[config.mk]
export PLATFORM = ihp-sg13g2
export DESIGN_NAME = wbu_exec
export DESIGN_NICKNAME = d
export VERILOG_FILES = /design/src/rtl/wbu_exec.sv
export SDC_FILE = /design/constraint.sdc
export NUM_CORES = 1
export LEC_CHECK = 0
export BUFFER_PORTS_ARGS = -buffer_cell sg13g2_buf_2
export CAP_MARGIN = 20
export CORE_MARGIN = 25
export CORE_UTILIZATION = 50
export DETAILED_ROUTE_END_ITERATION = 16
export GPL_ROUTABILITY_DRIVEN = 0
export PLACE_DENSITY = 0.81
export SLEW_MARGIN = 10
export SYNTH_ARGS = -nofsm -noshare
export SYNTH_HDL_FRONTEND = slang
export SYNTH_SLANG_ARGS = --single-unit
[constraint.sdc]
create_clock -name i_clk -period 3.39 [get_ports i_clk]
set_clock_uncertainty 0.05 [all_clocks]
set_input_delay 0.339 -clock i_clk [delete_from_list [all_inputs] [get_ports i_clk]]
set_output_delay 0.339 -clock i_clk [all_outputs]
set_load 0.01 [all_outputs]
[src/rtl/wbu_exec.sv]
// Bus-master execution stage: decodes 36-bit command codewords, runs Wishbone
// pipelined cycles and returns 36-bit response codewords.
module wbu_exec #(
   parameter int unsigned TIMEOUT_LGCYC = 16,
   parameter int unsigned AW            = 32
) (
   input  logic          i_clk,
   input  logic          i_rst,
   input  logic          i_stb,
   input  logic [35:0]   i_codword,
   output logic          o_busy,
   output logic          o_overflow,
   output logic          o_wb_cyc,
   output logic          o_wb_stb,
   output logic          o_wb_we,
   output logic [AW-1:0] o_wb_addr,
   output logic [31:0]   o_wb_data,
   input  logic          i_wb_ack,
   input  logic          i_wb_stall,
   input  logic          i_wb_err,
   input  logic [31:0]   i_wb_data,
   output logic          o_rsp_stb,
   output logic [35:0]   o_rsp_word
);

   typedef enum logic [2:0] {S_IDLE, S_ADDR, S_WRITE, S_READ, S_WAIT} state_t;

   state_t                   state, state_nxt;
   logic [31:0]              addr;
   logic                     inc;
   logic [10:0]              stb_left, ack_left;
   logic [TIMEOUT_LGCYC-1:0] wdog;

   logic        op_set, op_rel, op_wr, op_swr, op_rd;
   logic        take, in_bus, abort, stb_acc, ack_ok;
   logic [31:0] rel_off, new_addr;
   logic [10:0] rd_cnt;

   always_comb begin
      op_set = (i_codword[35:33] == 3'b000);
      op_rel = (i_codword[35:33] == 3'b001);
      op_swr = (i_codword[35:33] == 3'b010);
      op_wr  = (i_codword[35:33] == 3'b011);
      // 1-hexbit counts 0xE/0xF are reserved and silently dropped
      op_rd  = ((i_codword[35:34] == 2'b10) && (i_codword[33:30] < 4'hE))
             || (i_codword[35:34] == 2'b11);
      rd_cnt = i_codword[34] ? ({1'b0, i_codword[33:24]} + 11'd1)
                             : ({7'd0, i_codword[33:30]} + 11'd1);
      case (i_codword[32:31])
         2'd0:    rel_off = {{25{i_codword[30]}}, i_codword[30:24]};
         2'd1:    rel_off = {{19{i_codword[30]}}, i_codword[30:18]};
         2'd2:    rel_off = {{13{i_codword[30]}}, i_codword[30:12]};
         default: rel_off = {{7{i_codword[30]}},  i_codword[30:6]};
      endcase
      new_addr = op_set ? i_codword[31:0] : (addr + rel_off);
   end

   assign o_busy    = (state != S_IDLE) || o_rsp_stb;
   assign o_wb_addr = addr[AW-1:0];

   always_comb begin
      take    = i_stb && !o_busy && (op_set || op_rel || op_wr || op_swr || op_rd);
      in_bus  = (state == S_WRITE) || (state == S_READ) || (state == S_WAIT);
      abort   = in_bus && (i_wb_err || (&wdog));
      stb_acc = in_bus && o_wb_stb && !i_wb_stall && !abort;
      ack_ok  = in_bus && i_wb_ack && !abort;
   end

   always_comb begin
      state_nxt = state;
      case (state)
         S_IDLE:
            if (take) begin
               if (op_set || op_rel)     state_nxt = S_ADDR;
               else if (op_wr || op_swr) state_nxt = S_WRITE;
               else                      state_nxt = S_READ;
            end
         S_ADDR: state_nxt = S_IDLE;
         S_WRITE, S_READ, S_WAIT:
            if (abort || (ack_ok && (ack_left == 11'd1)))  state_nxt = S_IDLE;
            else if (stb_acc && (stb_left == 11'd1))       state_nxt = S_WAIT;
         default: state_nxt = S_IDLE;
      endcase
   end

   always_ff @(posedge i_clk or posedge i_rst)
      if (i_rst) state <= S_IDLE;
      else       state <= state_nxt;

   always_ff @(posedge i_clk or posedge i_rst) begin
      if (i_rst) begin
         addr       <= '0;
         inc        <= 1'b1;
         stb_left   <= '0;
         ack_left   <= '0;
         wdog       <= '0;
         o_overflow <= 1'b0;
         o_wb_cyc   <= 1'b0;
         o_wb_stb   <= 1'b0;
         o_wb_we    <= 1'b0;
         o_wb_data  <= '0;
         o_rsp_stb  <= 1'b0;
         o_rsp_word <= '0;
      end else begin
         o_rsp_stb  <= 1'b0;
         o_overflow <= i_stb && o_busy;

         if (take || stb_acc || ack_ok) wdog <= '0;
         else if (o_wb_cyc)             wdog <= wdog + 1'b1;

         if (take) begin
            if (op_set || op_rel) begin
               addr       <= new_addr;
               o_rsp_stb  <= 1'b1;
               o_rsp_word <= {4'h0, new_addr};
               if (op_set) inc <= !i_codword[32];
            end else begin
               o_wb_cyc <= 1'b1;
               o_wb_stb <= 1'b1;
               o_wb_we  <= !op_rd;
               stb_left <= op_rd ? rd_cnt : 11'd1;
               ack_left <= op_rd ? rd_cnt : 11'd1;
               if (op_wr)       o_wb_data <= i_codword[31:0];
               else if (op_swr) o_wb_data <= {{23{i_codword[32]}}, i_codword[32:24]};
            end
         end

         if (stb_acc) begin
            addr     <= addr + {31'd0, inc};
            stb_left <= stb_left - 11'd1;
            if (stb_left == 11'd1) o_wb_stb <= 1'b0;
         end

         // strobe and ack counters advance independently in the same cycle
         if (ack_ok) begin
            ack_left   <= ack_left - 11'd1;
            o_rsp_stb  <= 1'b1;
            o_rsp_word <= o_wb_we ? {4'h1, 32'h0} : {4'h2, i_wb_data};
            if (ack_left == 11'd1) begin
               o_wb_cyc <= 1'b0;
               o_wb_stb <= 1'b0;
               o_wb_we  <= 1'b0;
            end
         end

         if (abort) begin
            o_wb_cyc   <= 1'b0;
            o_wb_stb   <= 1'b0;
            o_wb_we    <= 1'b0;
            o_rsp_stb  <= 1'b1;
            o_rsp_word <= {(i_wb_err ? 4'h3 : 4'h4), addr};
         end
      end
   end

endmodule
[ihp-sg13g2_excerpts/config.mk]
# From ihp-sg13g2/config.mk (excerpt)
# A value set with ?= is a default, which the design's own settings replace.
export DONT_USE_CELLS += \
sg13g2_lgcp_1 \
sg13g2_sighold \
sg13g2_slgcp_1 \
sg13g2_dfrbp_2
export IO_PLACER_V ?= Metal2
export IO_PLACER_H ?= Metal3
export MIN_ROUTING_LAYER    ?= Metal2
export MAX_ROUTING_LAYER    ?= Metal5
[ihp-sg13g2_excerpts/tech.lef]
# From ihp-sg13g2/lef/sg13g2_tech.lef (excerpt)
LAYER Metal2
  TYPE ROUTING ;
  DIRECTION VERTICAL ;
  PITCH 0.48 ;
  WIDTH 0.20 ;
END Metal2
LAYER Metal3
  TYPE ROUTING ;
  DIRECTION HORIZONTAL ;
  PITCH 0.42 ;
  WIDTH 0.20 ;
END Metal3
LAYER Metal4
  TYPE ROUTING ;
  DIRECTION VERTICAL ;
  PITCH 0.48 ;
  WIDTH 0.20 ;
END Metal4
LAYER Metal5
  TYPE ROUTING ;
  DIRECTION HORIZONTAL ;
  PITCH 0.42 ;
  WIDTH 0.20 ;
END Metal5
# From ihp-sg13g2/lef/sg13g2_stdcell.lef (excerpt)
SITE CoreSite
  CLASS CORE ;
  SIZE 0.48 BY 3.78 ;
END CoreSite
[ihp-sg13g2_excerpts/setRC.tcl]
# From ihp-sg13g2/setRC.tcl (excerpt)
# Resistance in kohm and capacitance in pF, per um of wire. Final timing uses extracted values instead.
set_layer_rc -layer Metal2 -resistance 2.53519E-03 -capacitance 1.69121E-04
set_layer_rc -layer Metal3 -resistance 1.54329E-03 -capacitance 1.82832E-04
set_layer_rc -layer Metal4 -resistance 6.31424E-04 -capacitance 1.66454E-04
set_layer_rc -layer Metal5 -resistance 6.84051E-04 -capacitance 8.57431E-05
set_wire_rc -signal -resistance 2.07259E-03 -capacitance 1.73072E-04
set_wire_rc -clock -resistance 2.48603E-03 -capacitance 1.44812E-04
[ihp-sg13g2_excerpts/cells.lib]
/* Excerpt of the cell library that the flow read, with its values unchanged. It holds, for a
   selection of cell families, the type with the most instances after synthesis of the first run. It
   also covers part of the worst setup path after layout of the first run. Delay tables are given
   for some arcs of that path, cut to the rows and columns near its slews and loads. Where several
   tables fit an arc's edges, the slowest sets its delay; tables that set no delay on this path are
   left out. Everything else is left out. */
/* ihp-sg13g2/lib/sg13g2_stdcell_typ_1p20V_25C.lib */
library (sg13g2_stdcell_typ_1p20V_25C) {
  delay_model : table_lookup;
  capacitive_load_unit (1,pf);
  leakage_power_unit : "1pW";
  time_unit : "1ns";
  voltage_unit : "1V";
  input_threshold_pct_fall : 50;
  input_threshold_pct_rise : 50;
  nom_temperature : 25;
  nom_voltage : 1.2;
  output_threshold_pct_fall : 50;
  output_threshold_pct_rise : 50;
  slew_lower_threshold_pct_fall : 20;
  slew_lower_threshold_pct_rise : 20;
  slew_upper_threshold_pct_fall : 80;
  slew_upper_threshold_pct_rise : 80;
  operating_conditions (sg13g2_stdcell_typ_1p20V_25C) {
    process : 1;
    temperature : 25;
    voltage : 1.2;
  }
  lu_table_template (TIMING_DELAY_7x7ds1) {
    variable_1 : input_net_transition;
    variable_2 : total_output_net_capacitance;
  }
  cell (sg13g2_a221oi_1) {
    area : 14.5152;
    pin (Y) {
      direction : "output";
      function : "!((A1*A2)+(B1*B2)+C1)";
      timing () {
        related_pin : "A2";
        timing_sense : negative_unate;
        timing_type : combinational;
        when : "(A1 * B1 * !B2 * !C1)";
        cell_rise (TIMING_DELAY_7x7ds1) {
          index_1 ("0.0966, 0.174, 0.3294");
          index_2 ("0.039, 0.0648");
          values ( \
            "0.48724, 0.714417", \
            "0.510878, 0.738071", \
            "0.554807, 0.782205" \
          );
        }
      }
    }
    pin (A1) {
      direction : "input";
      capacitance : 0.00296655;
    }
    pin (A2) {
      direction : "input";
      capacitance : 0.00300247;
    }
    pin (B1) {
      direction : "input";
      capacitance : 0.00292453;
    }
    pin (B2) {
      direction : "input";
      capacitance : 0.00302059;
    }
    pin (C1) {
      direction : "input";
      capacitance : 0.0028559;
    }
  }
  cell (sg13g2_buf_2) {
    area : 9.072;
    pin (X) {
      direction : "output";
      function : "A";
      timing () {
        related_pin : "A";
        timing_sense : positive_unate;
        timing_type : combinational;
        cell_rise (TIMING_DELAY_7x7ds1) {
          index_1 ("0.0186, 0.0966, 0.174");
          index_2 ("0.0468, 0.078");
          values ( \
            "0.126202, 0.169967", \
            "0.164723, 0.20844", \
            "0.190429, 0.234213" \
          );
        }
      }
    }
    pin (A) {
      direction : "input";
      capacitance : 0.00261926;
    }
  }
  cell (sg13g2_dfrbpq_1) {
    area : 48.9888;
    cell_leakage_power : 510.516;
    pin (Q) {
      direction : "output";
      function : "IQ";
    }
    pin (CLK) {
      direction : "input";
      capacitance : 0.00276968;
    }
    pin (D) {
      direction : "input";
      capacitance : 0.00141962;
    }
    pin (RESET_B) {
      direction : "input";
      capacitance : 0.00508666;
    }
    ff (IQ,IQN) {
      clear : "RESET_B'";
      clocked_on : "CLK";
      next_state : "D";
    }
  }
  cell (sg13g2_nand2_1) {
    area : 7.2576;
    cell_leakage_power : 81.2456;
    pin (Y) {
      direction : "output";
      function : "!(A*B)";
      timing () {
        related_pin : "B";
        timing_sense : negative_unate;
        timing_type : combinational;
        cell_fall (TIMING_DELAY_7x7ds1) {
          index_1 ("0.0966, 0.174, 0.3294, 0.6408");
          index_2 ("0.001, 0.0234");
          values ( \
            "0.0596944, 0.16506", \
            "0.0739712, 0.196359", \
            "0.0923331, 0.247586", \
            "0.116725, 0.327295" \
          );
        }
      }
    }
    pin (A) {
      direction : "input";
      capacitance : 0.00288593;
    }
    pin (B) {
      direction : "input";
      capacitance : 0.00297812;
    }
  }
  cell (sg13g2_nor3_1) {
    area : 9.072;
    pin (Y) {
      direction : "output";
      function : "!(A+B+C)";
      timing () {
        related_pin : "B";
        timing_sense : negative_unate;
        timing_type : combinational;
        cell_rise (TIMING_DELAY_7x7ds1) {
          index_1 ("0.0186, 0.0966, 0.174");
          index_2 ("0.001, 0.0234, 0.039");
          values ( \
            "0.0713288, 0.270165, 0.406929", \
            "0.0964829, 0.298894, 0.436026", \
            "0.112423, 0.325133, 0.462346" \
          );
        }
      }
    }
    pin (A) {
      direction : "input";
      capacitance : 0.00301098;
    }
    pin (B) {
      direction : "input";
      capacitance : 0.00302226;
    }
    pin (C) {
      direction : "input";
      capacitance : 0.00289876;
    }
  }
  cell (sg13g2_o21ai_1) {
    area : 9.072;
    cell_leakage_power : 126.64;
    pin (Y) {
      direction : "output";
      function : "!((A1+A2)*B1)";
    }
    pin (A1) {
      direction : "input";
      capacitance : 0.00337155;
    }
    pin (A2) {
      direction : "input";
      capacitance : 0.0033406;
    }
    pin (B1) {
      direction : "input";
      capacitance : 0.00320963;
    }
  }
  cell (sg13g2_xnor2_1) {
    area : 14.5152;
    pin (Y) {
      direction : "output";
      function : "!(A^B)";
      timing () {
        related_pin : "B";
        timing_sense : non_unate;
        timing_type : combinational;
        cell_fall (TIMING_DELAY_7x7ds1) {
          index_1 ("0.0966, 0.174");
          index_2 ("0.001, 0.0234");
          values ( \
            "0.0675306, 0.173567", \
            "0.0833229, 0.204682" \
          );
        }
      }
    }
    pin (A) {
      direction : "input";
      capacitance : 0.00562179;
    }
    pin (B) {
      direction : "input";
      capacitance : 0.00508831;
    }
  }
}
## Yosys cells after proc, flatten, opt, wreduce, memory -nomap -nowiden

Cells that the tools add are included.

- Output and inout port bits: 106
- Input port bits: 74
- Memories kept: 0
- Bits in latches: 0
- Memory bits (writable): 0
- Bits in registers: 147
- Logic and storage cells: 136
- Memory bits (read-only): 0

- Equality and inequality tests: 16
- Reductions and logical operators: 50
- Shift operators: 0
- Mux-type cells: 48
- $mul: 0
- Add/subtract/negate cells: 7
- Div/mod/pow operators: 0
- Bitwise operators: 1
- Order comparisons: 1

Operators with widths:

| cell | count |
|---|---|
| 2-to-1 mux 32 bit | 6 |
| 2-to-1 mux 36 bit | 4 |
| one-hot mux 24 bit (3 select lines) | 1 |
| 2-to-1 mux 11 bit | 6 |
| 2-to-1 mux 34 bit | 1 |
| adder 32 x 1 -> 32 bit | 1 |
| adder 32 bit | 1 |
| 2-to-1 mux 16 bit | 2 |
| equality test 11 x 1 -> 1 bit, second input constant | 2 |
| 2-to-1 mux 1 bit | 22 |
| subtractor 11 x 1 -> 11 bit, second input constant | 2 |
| adder 16 x 1 -> 16 bit, second input constant | 1 |
| AND reduction 16 bit | 1 |
| logical OR 1 bit | 13 |
| equality test 3 x 2 -> 1 bit, second input constant | 4 |
| logical AND 1 bit | 12 |
| 2-to-1 mux 3 bit | 4 |
| adder 10 x 1 -> 11 bit, second input constant | 1 |
| AND reduction 2 bit | 5 |
| nonzero test 2 bit | 5 |
| nonzero test 3 bit | 3 |
| equality test 2 bit, second input constant | 3 |
| zero test 3 bit | 2 |
| inequality test 2 bit, second input constant | 3 |
| other kinds (13) | 18 |

## Depth between registers and ports, before layout

Gate-level depths: netlist of the first run.

- Word-level depth: 12
- Gate-level depth with buffers: 16
- Mapped depth without buffers: 11

## Least setup slack after synthesis of the first run

No wires, ideal clock.

- Kind: input port to flip-flop
- Start point: input i_codword[31]
- End point: register addr[28] (netlist: o_wb_addr[28])
- Setup time: 0.127 ns
- Stages on the path: 15
- Arrival time: 2.205 ns
- Required time: 3.213 ns
- Path slack: 1.009 ns
- Buffers on the path: 4
- Cell sequence: buf_16 > mux4_1 > xnor2_1 > or2_1 > nor4_2 > or3_1 > buf_4 > a22oi_1 > buf_4 > o21ai_1 > a21o_1 > buf_8 > mux2_2 > mux2_1 > nor3_2

- Word-level cells in the longest chain between the ends: 7
- Elaborated cells on any way between the ends: 16
- Classes of those cells: 1 x add/sub; 1 x order compare; 2 x eq/ne; 5 x mux; 7 x reduce/logical

RTL lines:

| element | line | source |
|---|---|---|
| start, declared | 10 | `input logic [35:0] i_codword,` |
| equality test 2 bit (tied with other cells) | 49 | `case (i_codword[32:31])` |
| one-hot mux 24 bit (3 select lines) or logical AND 1 bit (tied branches) | 49, 45 |  |
| adder 32 bit or logical OR 1 bit (tied branches) | 55, 46 |  |
| 2-to-1 mux 32 bit or logical OR 1 bit (tied branches) | 55, 62 |  |
| 2-to-1 mux 32 bit or logical AND 1 bit (tied branches) | 112, 62 |  |
| 2-to-1 mux 32 bit or nonzero test 2 bit (tied branches) | n/a |  |
| 2-to-1 mux 32 bit or AND reduction 2 bit (tied branches) | n/a |  |
| end signal, assigned | 113 | `addr <= new_addr;` |
| end signal, assigned | 129 | `addr <= addr + {31'd0, inc};` |
| end, declared | 29 | `logic [31:0] addr;` |

Several ways; a longest one is shown, not always the timed one. The select of a mux whose other input is x is not followed.
A chain may end at the register's enable or synchronous reset.

## Worst setup path in the final report of the first run

- Start point: input i_codword[31]
- End point: register addr[29] (netlist: o_wb_addr[29])

The elaborated chain is that of the path after synthesis.

## Cells and area after synthesis of the first run, for the excerpt's cell types

Instances and area:

| cell type | count | total area (um2) |
|---|---|---|
| nand2_1 | 163 | 1183.0 |
| o21ai_1 | 155 | 1406.2 |
| dfrbpq_1 | 146 | 7152.4 |
| a221oi_1 | 51 | 740.3 |
| xnor2_1 | 49 | 711.2 |
| nor3_1 | 36 | 326.6 |
| buf_2 | 15 | 136.1 |
| other types (33) | 820 | 8076.8 |
| total | 1435 | 19732.5 |

## Slew, load and delay along the final worst setup path of the first run

Loads are pin plus wire capacitance. Wire resistance can move a delay away from a plain table lookup.

- Kind: input port to flip-flop
- Input arrival: 0.3390 ns

Arc by arc:

| cell type | pins | edges | wire delay to the input (ns) | input transition (ns) | fanout | output load (pF) | cell delay (ns) |
|---|---|---|---|---|---|---|---|
| buf_2 | A->X | rise->rise | 0.0001 | 0.0002 | 8 | 0.0713 | 0.1509 |
| buf_2 | A->X | rise->rise | 0.0012 | 0.1512 | 8 | 0.0529 | 0.1906 |
| buf_1 | A->X | rise->rise | 0.0016 | 0.1153 | 8 | 0.0492 | 0.2255 |
| nand2_1 | B->Y | rise->fall | 0.0007 | 0.2051 | 4 | 0.0197 | 0.1852 |
| a21oi_1 | A2->Y | fall->rise | 0.0002 | 0.1458 | 3 | 0.0136 | 0.1747 |
| xnor2_1 | B->Y | rise->fall | 0.0001 | 0.1424 | 3 | 0.0152 | 0.1498 |
| nor3_2 | B->Y | fall->rise | 0.0001 | 0.1117 | 3 | 0.0116 | 0.1412 |
| and3_1 | C->X | rise->rise | 0.0001 | 0.1160 | 1 | 0.0035 | 0.1458 |
| a221oi_1 | B1->Y | rise->fall | 0.0000 | 0.0387 | 2 | 0.0093 | 0.0899 |
| a221oi_1 | A2->Y | fall->rise | 0.0001 | 0.1098 | 6 | 0.0474 | 0.5636 |
| buf_1 | A->X | rise->rise | 0.0025 | 0.6355 | 3 | 0.0114 | 0.2071 |
| o21ai_1 | A1->Y | rise->fall | 0.0001 | 0.0691 | 1 | 0.0034 | 0.0746 |
| nor2_1 | B->Y | fall->rise | 0.0000 | 0.0488 | 2 | 0.0151 | 0.1308 |
| mux2_1 | S->X | rise->fall | 0.0002 | 0.1412 | 1 | 0.0041 | 0.1934 |
| nor3_1 | B->Y | fall->rise | 0.0000 | 0.0381 | 1 | 0.0052 | 0.1147 |

- Arrival time: 3.0841 ns
- Required time: 3.5708 ns
- Path slack: 0.4866 ns

==> results of run 1 <==
## flip-flops by register name (all words and copies together) (netlist names)
| signal | cells |
|---|---|
| o_wb_addr | 32 |
| o_overflow | 1 |
| o_rsp_word | 35 |
| o_rsp_stb | 1 |
| stb_left | 11 |
| state | 3 |
| o_wb_data | 32 |
| wdog | 16 |
| o_wb_we | 1 |
| ack_left | 11 |
| o_wb_cyc | 1 |
| inc | 1 |
| o_wb_stb | 1 |
## kinds of logic after synthesis
group,count (synthesis),share of synthesized area
other cells,1,0.0003678
mux,37,0.04643
xor+xnor,74,0.05443
compound gates,384,0.1972
simple gates,599,0.2621
buf+inv,194,0.07696
flops,146,0.3625
## power breakdown
part | switching (mW) | total (mW) | internal [mW]
Combinational | 2.19 | 3.59 | 1.39
Clock | 0.651 | 2.06 | 1.41
Sequential | 0.393 | 3.70 | 3.31
Total | 3.24 | 9.35 | 6.11
## final timing paths
kind	start	end	depth (start not counted)
setup / recovery	i_codword[31]	o_wb_addr[29]	15
hold / removal	i_stb	o_overflow	2
setup reg to reg	o_wb_addr[1]	o_wb_addr[30]	10
hold reg to reg	o_rsp_word[10]	o_rsp_word[10]	2
max in group asynchronous	i_rst	o_wb_addr[0]	6
min in group asynchronous	i_rst	ack_left[9]	3
## through the flow
stage | hold WS [ns] | setup slack (ns) | cells | power [mW] | area (um2)
after floorplan | 0.2136 | 0.3038 | 1435 | 5.938 | 19730
after global routing | 0.05870 | 0.3935 | 1695 | 9.830 | 22870
after detailed placement | 0.2270 | 0.2219 | 1632 | 7.216 | 21280
final | 0.09088 | 0.4866 | 1695 | 9.349 | 22870
after global placement | 0.2217 | 0.3410 | 1632 | 7.123 | 21280
after CTS | 0.06808 | 0.5980 | 1695 | 9.291 | 22870
## cells in the mapped netlist, types with 36 or more instances
cell	count	area, um2
nand3_1	77	698.5
buf_1	110	798.3
a21oi_1	132	1198
nand2_1	163	1183
and2_1	38	344.7
a221oi_1	51	740.3
nor2_1	141	1023
dfrbpq_1	146	7152
nor3_1	36	326.6
xnor2_1	49	711.2
o21ai_1	155	1406
inv_1	57	310.3
## cells in the final DEF, fill, tap and decap left out, types with 2 or more instances in the layout
| cell type | count |
|---|---|
| mux2_2 | 3 |
| or4_1 | 2 |
| nor3_2 | 4 |
| buf_2 | 181 |
| a21oi_2 | 3 |
| nand2b_1 | 34 |
| a221oi_1 | 51 |
| inv_1 | 71 |
| nand3b_1 | 11 |
| nand4_1 | 12 |
| nand2_2 | 3 |
| or3_1 | 8 |
| xnor2_1 | 49 |
| nand2_1 | 163 |
| buf_1 | 151 |
| nor2b_1 | 18 |
| a22oi_1 | 24 |
| nand3_1 | 77 |
| nor4_1 | 13 |
| mux4_1 | 12 |
| buf_16 | 16 |
| and4_1 | 3 |
| o21ai_1 | 155 |
| and3_1 | 10 |
| mux2_1 | 22 |
| nor3_1 | 36 |
| nor2_1 | 141 |
| and2_1 | 38 |
| dfrbpq_1 | 146 |
| a21o_1 | 18 |
| buf_8 | 33 |
| a21oi_1 | 132 |
| xor2_1 | 25 |
| or2_1 | 19 |
| nor4_2 | 6 |
## metal layers
metal | global-route usage | part of all wire | vias up
Metal3 | 0.1967 | 0.45 | 706
Metal1 | - | - | 5606
Metal5 | 0 | 0.0067 | -
Metal4 | 0.008485 | 0.082 | 53
Metal2 | 0.2805 | 0.46 | 5556
## cell type report
class                   instances  area, um2
tie cells                       1      7.258
repair buffers                333       2752
inverters                      58      317.5
clock buffers                  49       1504
multi-input cells            1094      11060
fillers                      2135      16010
clock inverters                14      76.20
flip-flops and latches        146       7152
## worst max-delay path, delay by kind of cell
family | cells | cell delay, ns
AOI/OAI and AO/OA | 4 | 0.89
and+or+nand+nor | 5 | 0.72
buffers and inverters | 4 | 0.78
xor gates and xnor gates | 1 | 0.15
muxes | 1 | 0.19
==> metrics.txt, run 1 <==
share of cells above drive strength 1=0.1493; first-pass GRT wire length=roughly 84000 um; GR Util All Layers=0.1191; Mapped Nets=about 1500; Post-Syn Area=between 15000 and 20000 um2; Remaining Overflow, GRT=0; ANT nets after route=0; io pins=180; clk sinks=around 150; Vias/cell=7.033; final setup fails=0; Post-Synthesis Cells=between 1000 and 1500; Die ar.=61830 um2; synthesis-stage register bit count=between 100 and 150; Critical Path RT=~3.6 ns; total length of routed Metal4 wires=4662 um; largest net degree at the start of global routing=17; CTS tree=built; worst-skew pair later-pin latency=around 0.38 ns; hold_buf cts=0; Hold WC Path Type=input port to flip-flop; Clock transition at path regs=0.03 ns; Initial Utilization=0.5077; Num CTS Buffers=between 40 and 50; Post-Route WL=57140 um; leakage=1136 nW; Syn Area/Cell=between 10 and 15 um2; die height=248.7 um; drt wl/cell=around 34 um; DR pass1 iterations=5; Main synth FF type=dfrbpq_1; Fmax=roughly 340 MHz; antenna violations before repair=0; Syn-to-layout area delta=15.87%; status=complete, but fails checks; CP Launch Type=input port; die width=between 200 and 250 um; number of buffers added on ports=about 180; DRC viols=0; Tcrit/Tclk final=0.8565; worst path arrival time=slightly above 3 ns; CTS Buffer Depth=3; final hold violations=0; failing checks=fanout limit; Tapcells=0; Worst setup EP type=flip-flop; post-CTS setup buffer count=0; routed vias=11921; Max-Cap Viols=0; minimum clock period=slightly below 3 ns; Worst R2R Setup Slack=0.60 ns; root buf cell=buf_8; synth warn=1; Antenna Cells=0; library cells used by synthesis=40; DR WL Metal3=between 20000 and 30000 um; setup_tns=0 ns; wire length on Metal2=roughly 26000 um; Seq/Total Area, Yosys=0.3625; Placement Rows=52; post-CTS sizing=0; worst-path fanout max=8; CP Cell Sequence=buf_2 > buf_2 > buf_1 > nand2_1 > a21oi_1 > xnor2_1 > nor3_2 > and3_1 > a221oi_1 > a221oi_1 > buf_1 > o21ai_1 > nor2_1 > mux2_1 > nor3_1; Post-DP HPWL=between 40000 and 50000 um; H-tree depth=5; initial drt markers=1146; core area=38870 um2; RSZ-0062 raised after global routing=false; crit-path max cell delay=about 0.56 ns; Slew headroom=0.7466; Layout Utilization=0.5882; Max IR drop VDD=0.01241 V; CP Class=input port to flip-flop; Worst-Margin Slew=0.6355 ns; Pins Over Slew Limit=0; final net count=1757; max-fanout violation count=1; vias in the first global route=roughly 11000; pwr/cell area=between 400 and 500 nW/um2; critical path's slowest cell=a221oi_1
Power figures use the tool's default switching activity.
==> run 2, diff against run 1 <==
PLACE_DENSITY = 0.72   (was 0.81)
==> run 2 against run 1 <==
The flow still finishes with violations (fanout limit). Worst setup slack better by 0.026 ns. Highest routed layer unchanged. Worst hold slack better by 0.0058 ns. Cell count hardly changed. Largest power group unchanged. Fmax is 0.89% higher. Global-route usage is 0.24 points higher. Sequential power hardly changed. Critical endpoint is now o_wb_addr[30]. Non-clock buffer count is 1 lower.
==> metrics.txt, run 2 (same netlist as run 1, synthesis figures left out) <==
final hold violations=0 (unchanged); FF-to-FF path depth=10 (unchanged); CP Cell Sequence=nand3b_1 > nor2_1 > nand2_1 > nor4_2 > nand2_2 > nor4_2 > nor2b_1 > nand2_1 > and3_1 > or4_1; Worst R2R Start=o_wb_addr[0]; largest net degree at the start of global routing=17 (unchanged); sw frac=0.3459 (-0.0004269); minimum clock period=2.878 ns (-0.02558 ns); drt wl/cell=34.28 um (+1.7%); CTS tree=built; Remaining Overflow, GRT=0 (unchanged); Antenna Cells=0 (unchanged); Placement Rows=52 (unchanged); pwr/cell area=408.2 nW/um2 (-0.17%); Vias/cell=6.953 (-1.1%); post-CTS sizing=0 (unchanged); RSZ-0062 raised after global routing=false; Cells on Worst Hold Path=2 (unchanged); ANT nets after route=0 (unchanged); Clk network pwr share=0.222 (about the same); Post-Route WL=58070 um (+1.6%); Syn-to-layout area delta=15.78% (about the same); Final Power=9.326 mW (-0.25%); io pins=180 (unchanged); Tapcells=0 (unchanged); Pins Over Slew Limit=0 (unchanged); leakage=1135 nW (-0.15%); die width=248.7 um (unchanged); worst path arrival time=3.08 ns (about the same); Net Sw Power=3.226 mW (-0.37%); sequential share of power=0.396 (about the same); most frequent cells in the layout=buf_2 (179), nand2_1 (163), o21ai_1 (155); setup_tns=0 ns (unchanged); hold_ws=0.09667 ns (+0.005792 ns); combinational share of power=0.382 (-0.002); share of cells above drive strength 1=0.1476 (-0.001683); vias in the first global route=11443 (+0.035%); Worst R2R Setup Slack=0.51 ns (-0.09 ns); Initial Utilization=0.5077 (unchanged); max-fanout violation count=1 (unchanged); antenna violations before repair=0 (unchanged); clk sinks=146 (unchanged); routed vias=11779 (-1.2%); Worst Hold End=o_rsp_word[34]; Buf/Inv on CP=0 (-4); CP Class=flip-flop to flip-flop; Tcrit/Tclk final=0.8489 (-0.007546); cell family with most CP delay=simple AND/OR/NAND/NOR gates; HP Start=i_wb_err; CP startpoint=o_wb_addr[0]; Worst setup EP type=flip-flop; Die ar.=61830 um2 (unchanged); worst r2r dst=o_wb_addr[30]; hold_buf cts=0 (unchanged); Slew headroom=0.7321 (-0.01441); core area=38870 um2 (unchanged); Worst-Margin Slew=0.6716 ns (+0.03613 ns); Hold WC Path Type=input port to flip-flop; status=complete, but fails checks; first-pass GRT wire length=85540 um (+2.1%); largest register by flop count=o_rsp_word; internal power=6.099 mW (-0.18%); DRC viols=0 (unchanged); root buf cell=buf_8; worst-path fanout max=8 (unchanged); worst-skew pair later-pin latency=0.38 ns (about the same); die height=248.7 um (unchanged); layout filler cell count=2141 (+0.28%); failing checks=fanout limit; Fmax=347.5 MHz (+0.89%); number of buffers added on ports=178 (unchanged); critical path's slowest cell=nor2b_1; final net count=1756 (-0.057%); CTS Buffer Depth=3 (unchanged); Max-Cap Viols=0 (unchanged); final setup fails=0 (unchanged); post-CTS setup buffer count=0 (unchanged); Clock transition at path regs=0.03 ns (about the same); Largest register FFs=35 (unchanged); Layout Utilization=0.5878 (about the same); Num CTS Buffers=49 (unchanged); Post-DP HPWL=46550 um (+0.65%); H-tree depth=5 (unchanged); DR pass1 iterations=5 (unchanged); initial drt markers=1081 (-5.7%); Critical Path RT=3.60 ns (+0.03 ns); commonest non-fill, non-tap cell in the layout=buf_2; GR Util All Layers=0.1215 (+0.002404); CP Launch Type=flip-flop; crit-path max cell delay=0.40 ns (-0.16 ns); Max IR drop VDD=0.008369 V (-33%)
-- run 2: cell types whose count changed in the layout (fill, tap and decap cells not counted) --
cell	delta
buf_2	-2
buf_1	+2
buf_4	-1
-- run 2: power by group through the flow --
stage | Clock (mW) | Combinational, mW | Sequential (mW)
finish | 2.07 | 3.56 | 3.69
global route | 2.16 | 3.91 | 3.75
CTS | 2.07 | 3.52 | 3.69
detailed placement | 0 | 3.49 | 3.70
global placement | 0 | 3.44 | 3.69
floorplan | 0 | 2.28 | 3.66
-- run 2: worst max path at each step --
| stage | end | slack (ns) | cells after the start |
|---|---|---|---|
| 2_1_floorplan | ack_left[0] | 0.30 | 1 |
| 4_1_cts | o_wb_addr[30] | 0.63 | 10 |
| 3_5_place_dp | o_wb_addr[29] | 0.25 | 15 |
| 3_3_place_gp | o_wb_addr[28] | 0.33 | 13 |
| 5_1_grt | o_wb_addr[30] | 0.44 | 10 |
| 6_report | o_wb_addr[30] | 0.51 | 10 |
-- run 2: area by class of cell --
type	count	area [um2]	area share
clock buffers	49	1504	0.06584
multi-input cells	1094	11060	0.4839
flip-flops and latches	146	7152	0.3131
repair buffers	332	2734	0.1197
clock inverters	14	76.20	0.003335
inverters	58	317.5	0.01390
tie cells	1	7.258	0.0003177
-- run 2: routing by layer --
layer	track usage	part of all wire	routed length (um)	vias to the layer above
Metal1	-	-	-	5614
Metal2	0.2875	0.45	26310	5503
Metal3	0.2001	0.46	26710	635
Metal4	0.005540	0.081	4681	27
Metal5	0.001960	0.0063	365	-
-- run 2: through the flow --
stage                     cell area (um2)  std cells  setup WS, ns
after global placement              21270       1631        0.3318
after CTS                           22850       1694        0.6329
after detailed placement            21270       1631        0.2486
after floorplan                     19730       1435        0.3038
after global routing                22850       1694        0.4400
final                               22850       1694        0.5122
-- run 2: worst reg2reg max path, delay by kind of cell, from the launching register on --
family,cells,stage delay (ns)
and+or+nand+nor,10,2.43
DFF,1,0.29
==> run 3, diff against run 2 <==
clock period = 2.8 ns   (was 3.39 ns; I/O delays follow)
==> run 3 against run 2 <==
The run still ends with fanout limit unresolved. Global-route usage hardly changed. Critical endpoint is now o_rsp_word[27]. Worst hold slack got worse by 0.052 ns. Register-to-register slack worse by 0.05 ns. Non-clock buffer count grew 23.
==> metrics.txt, run 3 (same netlist as run 1, synthesis figures left out) <==
status=complete, but fails checks; failing checks=fanout limit; Syn-to-layout area delta=17.01%; Max-Cap Viols=0 (unchanged); Num CTS Buffers=49 (unchanged); Fmax=between 400 and 500 MHz; Worst R2R Start=o_wb_addr[14]; Worst Slack Setup Final=0.3725 ns (-0.1397 ns); CP Cell Sequence=buf_2 > buf_8 > mux2_1 > mux2_1 > xnor2_1 > nor4_1 > and3_1 > a221oi_1 > a221oi_1 > buf_2 > nand2_2 > a221oi_1 > mux2_1 > o21ai_1; Cells on Worst Hold Path=3 (+1); Worst Hold End=o_rsp_word[0]; internal power=7.413 mW (+22%); clk sinks=146 (unchanged); combinational share of power=0.382 (about the same); largest net degree at the start of global routing=17 (unchanged); crit-path max cell delay=0.28 ns (-0.12 ns); CTS tree=built; CTS Buffer Depth=3 (unchanged); Die ar.=61830 um2 (unchanged); DR pass1 iterations=5 (unchanged); Place WS=0.09409 ns (-0.1545 ns); Critical Path RT=2.99 ns (-0.61 ns); first-pass GRT wire length=85480 um (about the same); die width=248.7 um (unchanged); FF-to-FF path depth=11 (+1); pwr/cell area=491.4 nW/um2 (+20%); largest register by flop count=o_rsp_word; Worst-Margin Slew=0.4731 ns (-0.1985 ns); max-fanout violation count=1 (unchanged); Final Power=11.35 mW (+22%); HP Start=i_wb_data[0]; sw frac=0.3465 (+0.0006035); Initial Utilization=0.5077 (unchanged); worst r2r dst=o_rsp_word[27]; Clock transition at path regs=0.03 ns (about the same); final hold violations=0 (unchanged); routed vias=11917 (+1.2%); Vias/cell=6.941 (-0.18%); worst-path fanout max=8 (unchanged); Slew headroom=0.8113 (+0.07916); Largest register FFs=35 (unchanged); critical path's slowest cell=nor4_1; core area=38870 um2 (unchanged); DRC viols=0 (unchanged); Layout Utilization=0.5940 (+0.006255); minimum clock period=2.427 ns; Hold WC Path Type=input port to flip-flop; layout filler cell count=2144 (+0.14%); RSZ-0062 raised after global routing=false; Clk network pwr share=0.221 (about the same); sequential share of power=0.397 (about the same); GR Util All Layers=0.1219 (+0.0003567); Max IR drop VDD=0.009253 V (+11%); setup_tns=0 ns (unchanged); io pins=180 (unchanged); vias in the first global route=11540 (+0.85%); Multi-input gate area=11060 um2 (unchanged); final setup fails=0 (unchanged); Antenna Cells=0 (unchanged); commonest non-fill, non-tap cell in the layout=buf_2; worst-skew pair later-pin latency=0.37 ns (about the same); Net Sw Power=3.932 mW (+22%); Worst setup EP type=flip-flop; leakage=1118 nW (-1.5%); final net count=1779 (+1.3%); initial drt markers=1061 (-1.9%); CP Launch Type=input port; antenna violations before repair=0 (unchanged); Worst R2R Setup Slack=0.46 ns (-0.05 ns); Placement Rows=52 (unchanged); Remaining Overflow, GRT=0 (unchanged); CP Class=input port to flip-flop; Post-Route WL=58440 um (+0.64%); most frequent cells in the layout=buf_2 (188), nand2_1 (163), buf_1 (163); Post-DP HPWL=47000 um (+0.98%); root buf cell=buf_8; Pins Over Slew Limit=0 (unchanged); die height=248.7 um (unchanged); ANT nets after route=0 (unchanged); post-CTS sizing=0 (unchanged); Sequential Area=7152 um2 (unchanged); Tapcells=0 (unchanged); number of buffers added on ports=178 (unchanged); drt wl/cell=34.04 um (-0.71%); share of cells above drive strength 1=0.1532 (+0.005594); Tcrit/Tclk final=0.8670; H-tree depth=5 (unchanged); worst path arrival time=2.62 ns (-0.46 ns)
[run 3: cell count changes in the layout (fill, tap and decap cells not counted)]
| cell | previous run | this run |
|---|---|---|
| buf_8 | 33 | 36 |
| dlygate4sd3_1 | 0 | 1 |
| inv_2 | 1 | 2 |
| inv_1 | 71 | 70 |
| buf_2 | 179 | 188 |
| buf_1 | 153 | 163 |
[run 3: routing by layer]
metal | track usage | vias to the layer above | wire length [um]
Metal1 | - | 5662 | -
Metal2 | 0.2842 | 5577 | 26490
Metal3 | 0.2006 | 647 | 26730
Metal4 | 0.01115 | 31 | 4951
Metal5 | 0.0008959 | - | 268
[run 3: layout make-up]
cell class              count  area share
clock buffers              49     0.06514
clock inverters            14    0.003300
inverters                  58     0.01383
multi-input cells        1094      0.4788
flip-flops and latches    146      0.3098
tie cells                   1   0.0003143
repair buffers            355      0.1289
[run 3: worst max-delay path: cells and delay by family]
| family | cells | cell delay, ns |
|---|---|---|
| buf+inv | 3 | 0.47 |
| compound gates | 4 | 0.62 |
| simple gates | 3 | 0.53 |
| mux | 3 | 0.55 |
| xor+xnor | 1 | 0.15 |
[run 3: power by group through the flow]
stage	Sequential, mW	Clock [mW]	Combinational, mW
after floorplan	4.42	0	2.76
after global routing	4.58	2.61	4.75
final	4.50	2.50	4.34
after detailed placement	4.51	0	4.25
after global placement	4.49	0	4.19
after CTS	4.49	2.50	4.28
[run 3: per-stage QoR]
step / hold slack, ns / instance area (um2) / cells
floorplan: 0.2136 / 19740 / 1435
global placement: 0.2214 / 21490 / 1653
detailed placement: 0.2250 / 21490 / 1653
CTS: 0.007152 / 23090 / 1717
global route: 0.01249 / 23090 / 1717
finish: 0.04419 / 23090 / 1717
[run 3: worst max-delay path by stage]
stage	from	end	slack, ns	cells after the start
finish	i_codword[31]	o_rsp_word[27]	0.37	14
global route	wdog[9]	o_rsp_word[5]	0.26	11
CTS	i_codword[31]	o_rsp_word[27]	0.50	14
detailed placement	i_codword[31]	o_rsp_word[31]	0.09	14
global placement	i_codword[31]	o_wb_addr[27]	0.17	14
floorplan	i_codword[31]	o_wb_addr[28]	0.48	15
[run 3: repair_timing]
action / in CTS / in global routing
endpoints found under the hold margin: 1 / 0
setup buffers: 0 / 0
hold buffers: 1 / 0
setup endpoints to repair: 0 / 0
